**config.mk**
```make
export PLATFORM = ihp-sg13g2
export DESIGN_NAME = serial_adder_fsm
export DESIGN_NICKNAME = d
export VERILOG_FILES = /design/src/rtl/serial_adder_pkg.sv /design/src/rtl/serial_adder_fsm_fa.sv /design/src/rtl/serial_adder_fsm.sv
export SDC_FILE = /design/constraint.sdc
export NUM_CORES = 1
export LEC_CHECK = 0
export CAP_MARGIN = 40
export CORE_MARGIN = 20
export CORE_UTILIZATION = 46
export DETAILED_ROUTE_END_ITERATION = 7
export DONT_BUFFER_PORTS = 1
export REMOVE_ABC_BUFFERS = 1
export SLEW_MARGIN = 20
export SYNTH_ARGS = -nofsm -noshare
export SYNTH_HDL_FRONTEND = slang
export SYNTH_SLANG_ARGS = --single-unit
```
**constraint.sdc**
```tcl
create_clock -name clk -period 1.9 [get_ports clk]
set_input_delay 0 -clock clk [delete_from_list [all_inputs] [get_ports clk]]
set_output_delay 0 -clock clk [all_outputs]
set_load 0.01 [all_outputs]
```
**src/rtl/serial_adder_pkg.sv**
```systemverilog
// Shared types for the bit-serial adder.
// Optional subtract path: SERIAL_ADDER_SUB_EN.
package serial_adder_pkg;

  typedef enum logic [1:0] {
    ST_IDLE = 2'b00,
    ST_RUN  = 2'b01,
    ST_DONE = 2'b10
  } sa_state_t;

  localparam int SA_MAX_WIDTH = 32;

  function automatic int sa_cnt_w(input int w);
    return (w > 1) ? $clog2(w) : 1;
  endfunction

endpackage

```
**src/rtl/serial_adder_fsm_fa.sv**
```systemverilog
// Single combinational 1-bit full-adder cell.
// Shared by every bit position of the serial adder.
module fa_bit_cell (
  input  logic a,
  input  logic b,
  input  logic ci,
  output logic s,
  output logic co
);

  assign s  = a ^ b ^ ci;
  assign co = (a & b) | (a & ci) | (b & ci);

endmodule

```
**src/rtl/serial_adder_fsm.sv**
```systemverilog
// Bit-serial N-bit adder: one full-adder cell, LSB first.
// Build option SERIAL_ADDER_SUB_EN adds the sub_en port (A-B).
module serial_adder_fsm
  import serial_adder_pkg::*;
#(
  parameter int WIDTH = 8
) (
  input  logic             clk,
  input  logic             rst_n,
  input  logic             in_valid,
  output logic             in_ready,
  input  logic [WIDTH-1:0] a_in,
  input  logic [WIDTH-1:0] b_in,
  input  logic             cin,
`ifdef SERIAL_ADDER_SUB_EN
  input  logic             sub_en,
`endif
  output logic             out_valid,
  input  logic             out_ready,
  output logic [WIDTH-1:0] sum_out,
  output logic             cout,
  output logic             busy
);

  localparam int CW = sa_cnt_w(WIDTH);
  localparam logic [CW-1:0] LAST = CW'(WIDTH - 1);

  sa_state_t        r_state;
  sa_state_t        w_next;
  logic [WIDTH-1:0] r_a_sh;
  logic [WIDTH-1:0] r_b_sh;
  logic [WIDTH-1:0] r_sum_sh;
  logic [WIDTH-1:0] w_sum_nx;
  logic             r_carry;
  logic [CW-1:0]    r_bit_cnt;
  logic             w_s;
  logic             w_co;
  logic             w_sub;
  logic             w_accept;

`ifdef SERIAL_ADDER_SUB_EN
  assign w_sub = sub_en;
`else
  assign w_sub = 1'b0;
`endif

  assign w_accept = in_valid && in_ready;

  fa_bit_cell u_fa (
    .a  (r_a_sh[0]),
    .b  (r_b_sh[0]),
    .ci (r_carry),
    .s  (w_s),
    .co (w_co)
  );

  generate
    if (WIDTH == 1) begin : g_w1
      assign w_sum_nx = w_s;
    end else begin : g_wn
      assign w_sum_nx = {w_s, r_sum_sh[WIDTH-1:1]};
    end
  endgenerate

  always_ff @(posedge clk or negedge rst_n) begin
    if (!rst_n) begin
      r_state <= ST_IDLE;
    end else begin
      r_state <= w_next;
    end
  end

  always_comb begin
    w_next = r_state;
    case (r_state)
      ST_IDLE: if (in_valid) w_next = ST_RUN;
      ST_RUN:  if (r_bit_cnt == LAST) w_next = ST_DONE;
      ST_DONE: if (out_ready) w_next = ST_IDLE;
      default: w_next = ST_IDLE;
    endcase
  end

  always_comb begin
    in_ready  = (r_state == ST_IDLE);
    out_valid = (r_state == ST_DONE);
    busy      = (r_state == ST_RUN) || (r_state == ST_DONE);
    sum_out   = out_valid ? r_sum_sh : '0;
    cout      = out_valid ? r_carry : 1'b0;
  end

  // Subtract is A + ~B + 1, so the carry seeds to 1 and cin is ignored.
  always_ff @(posedge clk or negedge rst_n) begin
    if (!rst_n) begin
      r_a_sh    <= '0;
      r_b_sh    <= '0;
      r_sum_sh  <= '0;
      r_carry   <= 1'b0;
      r_bit_cnt <= '0;
    end else if (w_accept) begin
      r_a_sh    <= a_in;
      r_b_sh    <= w_sub ? ~b_in : b_in;
      r_carry   <= w_sub ? 1'b1 : cin;
      r_bit_cnt <= '0;
    end else if (r_state == ST_RUN) begin
      r_a_sh    <= r_a_sh >> 1;
      r_b_sh    <= r_b_sh >> 1;
      r_sum_sh  <= w_sum_nx;
      r_carry   <= w_co;
      r_bit_cnt <= r_bit_cnt + 1'b1;
    end
  end

endmodule

```
After elaboration in Yosys (flattened, before gate mapping)

Cells that the tools add are included.

Reduce and logical (&&, ||, !) cells: 6
Bitwise gates (word level): 8
Muxes and demuxes: 14
Shift-type cells: 0
Div/mod/pow operators: 0
Multiply operators: 0
Magnitude comparators: 0
$add $sub $neg: 1
Eq/ne operators: 6

Operators with widths:

| cell                | number |
|---|---|
| $mux 8              | 5 |
| $mux 2              | 3 |
| $mux 3              | 2 |
| $pmux 2 s3          | 1 |
| $ne 2x2->1 const B  | 2 |
| $add 3x1->3 const B | 1 |
| $and 1x1->1         | 3 |
| $eq 3x3->1 const B  | 1 |
| $mux 1              | 3 |
| $reduce_and 3->1    | 1 |
| $eq 2x1->1 const B  | 1 |
| $eq 2x2->1 const B  | 1 |
| $logic_not 2->1     | 1 |
| $ne 2x1->1 const B  | 1 |
| $or 1x1->1          | 2 |
| $reduce_and 2->1    | 1 |
| $reduce_bool 2->1   | 1 |
| $xor 1x1->1         | 2 |
| $logic_and 1x1->1   | 1 |
| $logic_or 1x1->1    | 1 |
| $not 1->1           | 1 |

Bits of input ports: 21
Bits in latches: 0
Bits in writable memories: 0
Bits in read-only memories: 0
Memories kept: 0
Register bits after elaboration: 30
Word-level logic and storage cells: 41

Logic depth before layout (Yosys ltp)

Gate-level depths: netlist of run 1.

Depth in word-level cells: 5
Mapped depth: 5

Cells and area by module

A second synthesis of run 1 with hierarchy kept.

Cell total of the unflattened synthesis: 143
Area, all modules: 2,701.0 um^2

Modules (own cells, without submodules):

| module           | area an instance (um^2) | instances | cells an instance |
|---|---|---|---|
| serial_adder_fsm | 2,648.4                 | 1         | 138 |
| fa_bit_cell      | 52.6                    | 1         | 5 |

Least setup slack after synthesis of run 1

Ideal clock, no wire load.

Path kind: reg-to-reg
From: register r_state[0]
To: register r_a_sh[0]
Library setup time: 0.128 ns
Data arrival time: 0.623 ns
Path slack: 1.149 ns
Data required time: 1.772 ns
Stages on the path, launching flop included: 6
Cells stage by stage: dfrbpq_1 > buf_8 > nor2_2 > buf_8 > o21ai_1 > o21ai_1

Word-level cells in the longest chain between the ends: 3

Ends and longest elaborated chain:

| item                                        | RTL line                | text |
|---|---|---|
| from (decl)                                 | serial_adder_fsm.sv:28  | `sa_state_t r_state;` |
| from (signal assigned)                      | serial_adder_fsm.sv:69  | `r_state <= w_next;` |
| $logic_not 2->1                             | serial_adder_fsm.sv:84  | `in_ready = (r_state == ST_IDLE);` |
| $logic_and 1x1->1                           | serial_adder_fsm.sv:47  | `assign w_accept = in_valid && in_ready;` |
| $mux 8 or $reduce_bool 2->1 (tied branches) | n/a                     |  |
| to (signal assigned)                        | serial_adder_fsm.sv:100 | `r_a_sh <= a_in;` |
| to (signal assigned)                        | serial_adder_fsm.sv:105 | `r_a_sh <= r_a_sh >> 1;` |
| to (decl)                                   | serial_adder_fsm.sv:30  | `logic [WIDTH-1:0] r_a_sh;` |

Parallel ways exist; a longest one is shown, timed or not.
A chain may end at the register's enable or synchronous reset.

Final worst setup path of run 1

From: register r_state[0]
To: register r_b_sh[6]

Word-level cells in the longest chain between the ends: 3

Ends and longest elaborated chain:

| item                                        | RTL line                | text |
|---|---|---|
| $logic_not 2->1                             | serial_adder_fsm.sv:84  |  |
| $logic_and 1x1->1                           | serial_adder_fsm.sv:47  |  |
| $mux 8 or $reduce_bool 2->1 (tied branches) | n/a                     |  |
| to (signal assigned)                        | serial_adder_fsm.sv:101 | `r_b_sh <= w_sub ? ~b_in : b_in;` |
| to (signal assigned)                        | serial_adder_fsm.sv:106 | `r_b_sh <= r_b_sh >> 1;` |
| to (decl)                                   | serial_adder_fsm.sv:31  | `logic [WIDTH-1:0] r_b_sh;` |

Parallel ways exist; a longest one is shown, timed or not.

==> results of run 1 <==
## metal layers
layer | up-vias | part of all wire
Metal5 | - | 0.0016
Metal4 | 2 | 0.017
Metal3 | 26 | 0.43
Metal2 | 499 | 0.55
Metal1 | 619 | -
## cell type report
class / instances / area (um2) / share of cell area
multi-input combinational: 99 / 1020 / 0.324
timing repair buffer: 41 / 488 / 0.155
clock buffer: 9 / 131 / 0.0415
clock inverter: 2 / 10.9 / 0.00346
sequential: 30 / 1470 / 0.467
inverter: 5 / 27.2 / 0.00865
## power groups by stage
stage	registers, mW	clock network, mW	logic [mW]
2_1_floorplan	1.35	0	0.335
3_3_place_gp	1.34	0	0.464
3_5_place_dp	1.35	0	0.481
4_1_cts	1.34	0.333	0.529
5_1_grt	1.36	0.354	0.594
6_report	1.34	0.322	0.533
## layout by cell type, fill, tap and decap left out, types with 2 or more instances in the layout
master,count
a22oi_1,16
and2_1,10
buf_1,20
buf_4,9
dfrbpq_1,30
dlygate4sd3_1,21
inv_1,7
mux2_1,10
nand2_1,4
nand2b_1,4
nand3_1,2
nor2_1,2
nor2b_1,6
o21ai_1,40
## registers in the layout, summed over array words and instances (netlist names)
register,flops
r_b_sh,8
r_state,2
r_a_sh,8
r_carry,1
r_sum_sh,8
r_bit_cnt,3
## kinds of logic after synthesis
family,synth area share
AOI/OAI and AO/OA,0.202
and+or+nand+nor,0.103
DFF,0.554
buffers and inverters,0.0622
muxes,0.0684
xor gates and xnor gates,0.0109
## critical path: stages (launching register included)
cell           delay (ps)
dfrbpq_1              200
buf_1                 180
buf_1                 200
a22oi_1               110
o21ai_1               110
dlygate4sd3_1         390
## metrics by stage
step,utilization,worst slack (ps),instances
4_1_cts,0.575,624,181
5_1_grt,0.581,495,186
2_1_floorplan,-,664,134
3_5_place_dp,0.485,799,149
6_report,0.581,594,186
3_3_place_gp,0.485,829,149
## final timing paths
path / to / slack (ps) / depth (start not counted)
setup / recovery: r_b_sh[6]$_DFFE_PN0P_ / 590 / 5
min in group asynchronous: r_sum_sh[6]$_DFFE_PN0P_ / 400 / 2
max in group asynchronous: r_a_sh[1]$_DFFE_PN0P_ / 950 / 4
hold / removal: r_b_sh[4]$_DFFE_PN0P_ / 10 / 3
hold reg to reg: r_a_sh[4]$_DFFE_PN0P_ / 300 / 2
setup reg to reg: r_b_sh[6]$_DFFE_PN0P_ / 590 / 5
## what timing repair did
action	CTS	global route
hold buffers	21	0
endpoints found under the hold margin	48	0
resized for setup	0	0
setup endpoints to repair	0	0
==> impl_metrics.ini, run 1 <==
[status]
outcome = finished, final reports clean

[synth]
synth_top_cells_by_area = dfrbpq_1 (55%), o21ai_1 (14%), mux2_1 (6.8%), a22oi_1 (6.5%), and2_1 (3.4%)
yosys_most_used_dff = dfrbpq_1
mappedNetlistArea_um2 = 2650
ys_warn_count = 1
yosysMostFrequentCell = o21ai_1
synthDominantAreaCellType = dfrbpq_1
yosysUniqueCellTypes = 20
synth_top_cells_by_count = o21ai_1 (40), dfrbpq_1 (30), a22oi_1 (16)
synth_seq_cells = 30
share_of_the_synthesized_area_in_the_top_cell_type = 0.554
synth.yosys.seq_area_share = 0.554
synth_area_per_cell_um2 = 18.3
synthesis.instances = 145

[timing]
maxClockFrequency_mhz = 766
setup_violating_endpoint_count_in_the_final_report = 0
hold_viol_final = 0
timing.hold.ws_ps = 13.6
number_of_max_fanout_violations_in_the_final_report = 0
period_minus_slack_ps = 1310
actual_slew_at_the_worst_max_slew_pin_ps = 229
fin_worst_skew_ps = 6.54
rsz0062_at_grt = no
setup_tns_ps = 0
period_share = 0.688
timing.max_slew.rel_slack = 0.909
maxSlewViolCount = 0

[global_routing]
grt.overflow.total = 0
grt_max_degree = 31
global_route.usage.total = 0.0509
number_of_antenna_violations_at_the_first_check_in_global_routing = 0
grt_first_pass_wirelength_um = 7540
grt_metal4_use = 0.000701
global_route.peak_usage_layer = Metal2
vias_in_the_first_global_route = 1157
use_metal2 = 0.137
metal3_usage = 0.0740

[worst_hold_path]
type_of_the_tightest_min_delay_check = input pin to flip-flop
worst_hold_startpoint = b_in[4]

[finish]
area_growth_syn_to_layout_pct = 18.5
num-nets-final = 207
filler_cell_count = 291
final_area_um2 = 3150
insertedDiodeCount = 0
layout-drive-gt1-share = 0.0538

[drt]
drt-metal2-wl_um = 2710
routed_wirelength_um = 4900
dr_wl_metal4_um = 81
viasPerCell = 6.16
drtPass1Iterations = 4
count_of_antenna_violating_nets_left_after_detailed_routing = 0
drt_drc_violations_left = 0
initialDrtViolationCount = 57
routedWlPerCell_um = 26.3
route.metal3.wl_um = 2100
detailroute.via_count = 1146

[floorplan]
die_height_um = 116
design.core.area_um2 = 5410
die_w_um = 116
design.die.area_um2 = 13400
initial_core_util = 0.490
well_tap_count = 0
fp-row-count = 19
ios = 33

[setup_path]
launch_point_of_the_worst_reg_to_reg_path = r_state[0]$_DFFE_PN0P_
timing.critical_path.required_ps = 2000
path_class = flip-flop to flip-flop
critical_path.startpoint = r_state[0]$_DFFE_PN0P_
worstPathMaxFanout = 8
worst_setup_path_start_kind = flip-flop
critPathArrivalTime_ps = 1410
timing.critical_path.to_type = flip-flop

[clock_tree]
cts_made_buffers = 9
max-clock-path-buffers = 2
clock-root-buffer = buf_4
clock_latency_ps = 220
cts_tree = built
clk_pin_slew_worst_setup_hold_paths_ps = 40
tritoncts_num_sinks = 30
post_cts.repair.setup_buffers = 0
cts.htree.levels = 3

[flow_run]
max_cap_viol_count = 0

[placed_design]
place_area_um2 = 2630
post-dp-hpwl_um = 3410
gp_routability_congestion = 0.521
port-buffer-count = 0

[pwr]
power_frac_clock = 0.147
sw_power_mw = 0.518
internal_power_mw = 1.67
sw_frac_of_total = 0.236
p_seq_frac = 0.610
cellLeakagePower_nw = 162
comb_power_share = 0.243
irDropWorstVdd_uv = 2570
post-layout-total-power_mw = 2.19
power_density_nw_per_um2 = 696
Note: power is estimated with default switching activity, not from simulation.
==> run 2: changes to the inputs <==
--- a/config.mk
+++ b/config.mk
@@ -10,6 +10,7 @@
 export CORE_UTILIZATION = 46
 export DETAILED_ROUTE_END_ITERATION = 7
 export DONT_BUFFER_PORTS = 1
+export PLACE_DENSITY = 0.66
 export REMOVE_ABC_BUFFERS = 1
 export SLEW_MARGIN = 20
 export SYNTH_ARGS = -nofsm -noshare
==> constraint.sdc (replaced) <==
create_clock -name clk -period 1.05 [get_ports clk]
set_input_delay 0 -clock clk [delete_from_list [all_inputs] [get_ports clk]]
set_output_delay 0 -clock clk [all_outputs]
set_load 0.01 [all_outputs]
==> run 2 against run 1 <==
Effect of this change: design area shrank 0.58%; wire length shrank 3.2%; power grew 81%; first-iteration DRC count grew 26%; sequential power grew 81%; critical endpoint is now sum_out[7]; largest cell class unchanged; largest power group unchanged.
==> impl_metrics.ini, run 2 (same netlist as run 1, synthesis figures left out) <==
[finish]
final_cell_mix = o21ai_1 (40), dfrbpq_1 (30), buf_1 (21)
top_regs = r_a_sh x8, r_b_sh x8, r_sum_sh x8
filler_cell_count = 304
num-nets-final = 207
layout_commonest_cell = o21ai_1
area_growth_syn_to_layout_pct = 17.8
final_area_um2 = 3130
insertedDiodeCount = 0
layout-drive-gt1-share = 0.0645

[pwr]
p_seq_frac = 0.612
internal_power_mw = 3.03
post-layout-total-power_mw = 3.96
power_density_nw_per_um2 = 1270
sw_power_mw = 0.934
irDropWorstVdd_uv = 9520
sw_frac_of_total = 0.236
comb_power_share = 0.239
power_frac_clock = 0.149
cellLeakagePower_nw = 158

[floorplan]
well_tap_count = 0
design.die.area_um2 = 13400
design.core.area_um2 = 5410
fp-row-count = 19
die_w_um = 116
initial_core_util = 0.490
die_height_um = 116
ios = 33

[status]
outcome = finished, final reports clean

[timing]
number_of_max_fanout_violations_in_the_final_report = 0
setup_violating_endpoint_count_in_the_final_report = 0
fin_worst_skew_ps = 5.29
rsz0062_at_grt = no
maxClockFrequency_mhz = 1060
actual_slew_at_the_worst_max_slew_pin_ps = 221
timing.max_slew.rel_slack = 0.912
hold_viol_final = 0
period_share = 0.901
maxSlewViolCount = 0
timing.hold.ws_ps = 14.8
period_minus_slack_ps = 946

[clock_tree]
cts_tree = built
clk_pin_slew_worst_setup_hold_paths_ps = 40
tritoncts_num_sinks = 30
clock-root-buffer = buf_4
cts.htree.levels = 3
clock_latency_ps = 210
cts_made_buffers = 9
max-clock-path-buffers = 2

[drt]
dr_wl_metal4_um = 83
detailroute.via_count = 1184
viasPerCell = 6.37
drt-metal2-wl_um = 2450
route.metal3.wl_um = 2200
drtPass1Iterations = 4
count_of_antenna_violating_nets_left_after_detailed_routing = 0
drt_drc_violations_left = 0
initialDrtViolationCount = 72
routed_wirelength_um = 4740
routedWlPerCell_um = 25.5

[setup_path]
worstPathMaxFanout = 5
launch_point_of_the_worst_reg_to_reg_path = r_state[0]$_DFFE_PN0P_
path_class = flip-flop to primary output
critical_path.startpoint = r_state[1]$_DFFE_PN0P_
timing.critical_path.required_ps = 1050
critPathArrivalTime_ps = 950
worst_setup_path_start_kind = flip-flop
timing.critical_path.to_type = primary output

[flow_run]
max_cap_viol_count = 0

[placed_design]
gp_routability_congestion = 0.533
port-buffer-count = 0
place_area_um2 = 2660
post-dp-hpwl_um = 3380

[global_routing]
grt_first_pass_wirelength_um = 7570
grt_max_degree = 31
vias_in_the_first_global_route = 1195
number_of_antenna_violations_at_the_first_check_in_global_routing = 0
grt.overflow.total = 0
global_route.usage.total = 0.0503

[worst_hold_path]
type_of_the_tightest_min_delay_check = input pin to flip-flop
worst_hold_startpoint = in_valid
==> run 2: cell count changes in the layout (fill, tap and decap cells not counted) <==
cell,previous run,this run
buf_1,20,21
buf_4,9,10
buf_2,0,1
dlygate4sd3_1,21,18
==> run 2: final cells by class <==
type | count | area [um2] | area share
multi-input combinational | 99 | 1020 | 0.326
clock buffer | 9 | 131 | 0.0418
sequential | 30 | 1470 | 0.470
inverter | 5 | 27.2 | 0.00870
clock inverter | 2 | 10.9 | 0.00348
timing repair buffer | 41 | 470 | 0.150
==> run 2: power groups by stage <==
stage / registers (mW) / logic [mW] / clock network, mW
final: 2.42 / 0.948 / 0.589
after global routing: 2.47 / 1.04 / 0.659
after CTS: 2.43 / 0.944 / 0.604
after detailed placement: 2.44 / 0.885 / 0
after global placement: 2.43 / 0.849 / 0
after floorplan: 2.45 / 0.607 / 0
==> run 2: per-stage QoR <==
step           std cells   util  setup TNS, ps  worst slack, ps
6_report             186  0.578              0              104
5_1_grt              186  0.578              0             10.3
4_1_cts              182  0.572              0             4.62
3_5_place_dp         153  0.492              0              164
3_3_place_gp         153  0.492              0              225
2_1_floorplan        134      -          -2010             -186
==> run 2: timing repair <==
item / 4_1_cts / 5_1_grt
setup buffers: 0 / 0
gates resized for setup: 0 / 1
endpoints found under the setup margin: 0 / 1
endpoints found under the hold margin: 48 / 0
hold buffers: 18 / 0
==> run 2: worst paths after layout <==
check	endpoint	slack (ps)	cells past startpoint
setup / recovery	sum_out[7]	100	3
hold / removal	r_b_sh[0]$_DFFE_PN0P_	10	3
setup reg to reg	r_b_sh[5]$_DFFE_PN0P_	140	4
hold reg to reg	r_a_sh[2]$_DFFE_PN0P_	290	2
max in group asynchronous	r_sum_sh[0]$_DFFE_PN0P_	210	3
min in group asynchronous	r_sum_sh[3]$_DFFE_PN0P_	540	2
==> run 2: critical path, cell delays in order (launching register included) <==
cell and delay (ps):
dfrbpq_1 210, nor2b_1 210, buf_1 170, and2_1 140
==> run 2: per-layer routing <==
layer,up-vias,GRT usage,part of all wire
Metal3,16,0.0805,0.46
Metal4,0,0,0.018
Metal5,-,0,0
Metal1,617,-,-
Metal2,551,0.126,0.52
==> run 3: changes to the inputs <==
--- a/config.mk
+++ b/config.mk
@@ -5,6 +5,7 @@
 export SDC_FILE = /design/constraint.sdc
 export NUM_CORES = 1
 export LEC_CHECK = 0
+export ABC_AREA = 1
 export CAP_MARGIN = 40
 export CORE_MARGIN = 20
 export CORE_UTILIZATION = 46
==> run 3 against run 2 <==
Effect of this change: sequential share of layout area grew 1.0 points; register-to-register slack got worse by 20 ps; worst setup slack better by 14 ps; worst hold slack better by 58 ps; clock-buffer cell count stayed put; flip-flop and latch count is the same; via count fell by 3.3%; non-clock buffer count decreased by 4; largest cell class unchanged; highest routed layer is now Metal5.
==> impl_metrics.ini, run 3 <==
[synth]
synth_top_cells_by_area = dfrbpq_1 (58%), nand2_1 (18%), nand3_1 (5.7%), o21ai_1 (4.7%), inv_1 (3.9%)
mappedNetlistArea_um2 = 2530
synth_area_per_cell_um2 = 15.1
synthDominantAreaCellType = dfrbpq_1
synth_top_cells_by_count = nand2_1 (62), dfrbpq_1 (30), inv_1 (18)
yosysMostFrequentCell = nand2_1
yosys_most_used_dff = dfrbpq_1
share_of_the_synthesized_area_in_the_top_cell_type = 0.582
synth.yosys.seq_area_share = 0.582
synthesis.instances = 167
ys_warn_count = 1
synth_seq_cells = 30
yosysUniqueCellTypes = 14

[floorplan]
design.die.area_um2 = 13000
well_tap_count = 0
ios = 33
die_w_um = 114
die_height_um = 114
fp-row-count = 18
initial_core_util = 0.503
design.core.area_um2 = 5030

[global_routing]
grt.overflow.total = 0
number_of_antenna_violations_at_the_first_check_in_global_routing = 0
grt_max_degree = 31
global_route.usage.total = 0.0532
vias_in_the_first_global_route = 1179
grt_first_pass_wirelength_um = 7320

[setup_path]
worstPathMaxFanout = 8
timing.critical_path.to_type = primary output
path_class = flip-flop to primary output
critPathArrivalTime_ps = 930
worst_setup_path_start_kind = flip-flop
regToRegSetupSlack_ps = 120
most_frequent_cell_on_the_critical_path = nand2_1
number_of_cells_traversed_by_the_worst_register_to_register_path = 7
worst-path-stages = 5
crit_path_top_delay_cell = dfrbpq_1
rr_endpoint = r_carry$_DFFE_PN0P_
cp_cell_sequence = inv_1 > nand2_1 > buf_1 > buf_2 > nand2_1
cell_family_contributing_the_most_delay_on_the_critical_path = buffers and inverters
worst_path_largest_cell_delay_ps = 210
timing.critical_path.required_ps = 1050
crit_buf_inv = 3
launch_point_of_the_worst_reg_to_reg_path = r_state[1]$_DFFE_PN0P_

[timing]
hold_viol_final = 0
period_share = 0.888
maxSlewViolCount = 0
timing.final.ws_setup_ps = 118
fin_worst_skew_ps = 5.67
timing.max_slew.rel_slack = 0.912
number_of_max_fanout_violations_in_the_final_report = 0
period_minus_slack_ps = 932
rsz0062_at_grt = no
actual_slew_at_the_worst_max_slew_pin_ps = 221
timing.hold.ws_ps = 72.8
setup_violating_endpoint_count_in_the_final_report = 0
maxClockFrequency_mhz = 1070

[clock_tree]
cts_tree = built
cts_made_buffers = 9
tritoncts_num_sinks = 30
clk_pin_slew_worst_setup_hold_paths_ps = 40
clock-root-buffer = buf_4
cts.htree.levels = 3
post_cts.repair.setup_buffers = 0
max-clock-path-buffers = 2
clock_latency_ps = 220

[placed_design]
place.detailed.instances = 174
port-buffer-count = 0
gp_routability_congestion = 0.500
dp_worst_setup_slack_ps = 139
post-dp-hpwl_um = 3290

[drt]
drt-metal2-wl_um = 2530
detailroute.via_count = 1145
routedWlPerCell_um = 21.9
dr_wl_metal4_um = 58
routed_wirelength_um = 4560
count_of_antenna_violating_nets_left_after_detailed_routing = 0
drt_drc_violations_left = 0
viasPerCell = 5.50
drtPass1Iterations = 4
initialDrtViolationCount = 58
route.metal3.wl_um = 1960
top_layer = Metal5

[worst_hold_path]
worst_hold_path.num_cells = 4
type_of_the_tightest_min_delay_check = input pin to flip-flop
worst_hold_startpoint = in_valid
min_to = r_state[0]$_DFFE_PN0P_

[pwr]
sw_frac_of_total = 0.263
post-layout-total-power_mw = 4.10
internal_power_mw = 3.02
irDropWorstVdd_uv = 8840
power_density_nw_per_um2 = 1340
p_seq_frac = 0.593
sw_power_mw = 1.08
cellLeakagePower_nw = 141
comb_power_share = 0.263
power_frac_clock = 0.144

[finish]
area_growth_syn_to_layout_pct = 21.2
top_regs = r_a_sh x8, r_b_sh x8, r_sum_sh x8
post_layout_nonfiller_instances = 208
filler_cell_count = 267
layout-drive-gt1-share = 0.0673
layout_commonest_cell = nand2_1
final_cell_mix = nand2_1 (62), dfrbpq_1 (30), inv_1 (20)
insertedDiodeCount = 0
num-nets-final = 229

[status]
outcome = finished, final reports clean

[flow_run]
max_cap_viol_count = 0
run 3: changes by cell type after synthesis, moves of 3 or more:
cell / before / now
nor2b_1: 6 / 2
nand2_1: 4 / 62
a22oi_1: 16 / 3
nor2_1: 2 / 12
nand3_1: 2 / 16
buf_2: 6 / 3
inv_1: 5 / 18
o21ai_1: 40 / 13
nand2b_1: 4 / 0
and2_1: 10 / 0
mux2_1: 10 / 0
run 3: worst max-delay path by stage:
stage                                 from                    end  slack (ps)
global placement    r_state[0]$_DFFE_PN0P_  r_b_sh[6]$_DFFE_PN0P_         160
global route        r_state[1]$_DFFE_PN0P_             sum_out[5]          20
detailed placement  r_state[0]$_DFFE_PN0P_  r_a_sh[6]$_DFFE_PN0P_         140
CTS                                  rst_n  r_b_sh[0]$_DFFE_PN0P_           6
finish              r_state[1]$_DFFE_PN0P_                   busy         120
floorplan           r_state[1]$_DFFE_PN0P_    r_carry$_DFFE_PN0P_        -260
run 3: cell type report:
cell class                      count  area, um2  area share
Sequential cell                    30       1470       0.480
Clock inverter                      2       10.9     0.00355
Inverter                           18       98.0      0.0320
Timing Repair Buffer               37        457       0.149
Multi-Input combinational cell    112        896       0.293
Clock buffer                        9        131      0.0427
run 3: what timing repair did:
item                       4_1_cts  5_1_grt
hold buffers                    19        0
hold endpoints to repair        48        0
setup endpoints to repair        0        1
gates resized for setup          0        1
run 3: cell families after synthesis:
| logic type | Yosys count | share of synthesized area |
|---|---|---|
| AO/OA/AOI/OAI | 18 | 0.0667 |
| AND/OR/NAND/NOR | 94 | 0.288 |
| flip-flops | 30 | 0.582 |
| buffers and inverters | 25 | 0.0639 |
run 3: power by group through the flow:
| stage | clock (mW) | sequential (mW) | combinational (mW) |
|---|---|---|---|
| 2_1_floorplan | 0 | 2.40 | 0.691 |
| 3_3_place_gp | 0 | 2.44 | 0.972 |
| 3_5_place_dp | 0 | 2.45 | 1.01 |
| 4_1_cts | 0.604 | 2.44 | 1.07 |
| 5_1_grt | 0.661 | 2.47 | 1.23 |
| 6_report | 0.592 | 2.43 | 1.08 |
run 3: per-layer routing:
metal | global-route usage | up-vias
Metal1 | - | 627
Metal2 | 0.144 | 502
Metal3 | 0.0775 | 14
Metal4 | 0 | 2
Metal5 | 0 | -
run 3: stage by stage:
step	TNS (ps)	cell area, um2	utilization
global placement	0	2580	0.513
detailed placement	0	2580	0.513
global route	0	3060	0.609
finish	0	3060	0.609
CTS	0	3030	0.603
floorplan	-5170	2460	-
run 3: worst reg2reg max path, stage delays in order (launching register included):
cell      delay, ps
dfrbpq_1        200
inv_1            50
nand2_1          60
inv_1            60
buf_1           120
buf_1           150
nand3_1         110
nand3_1          50
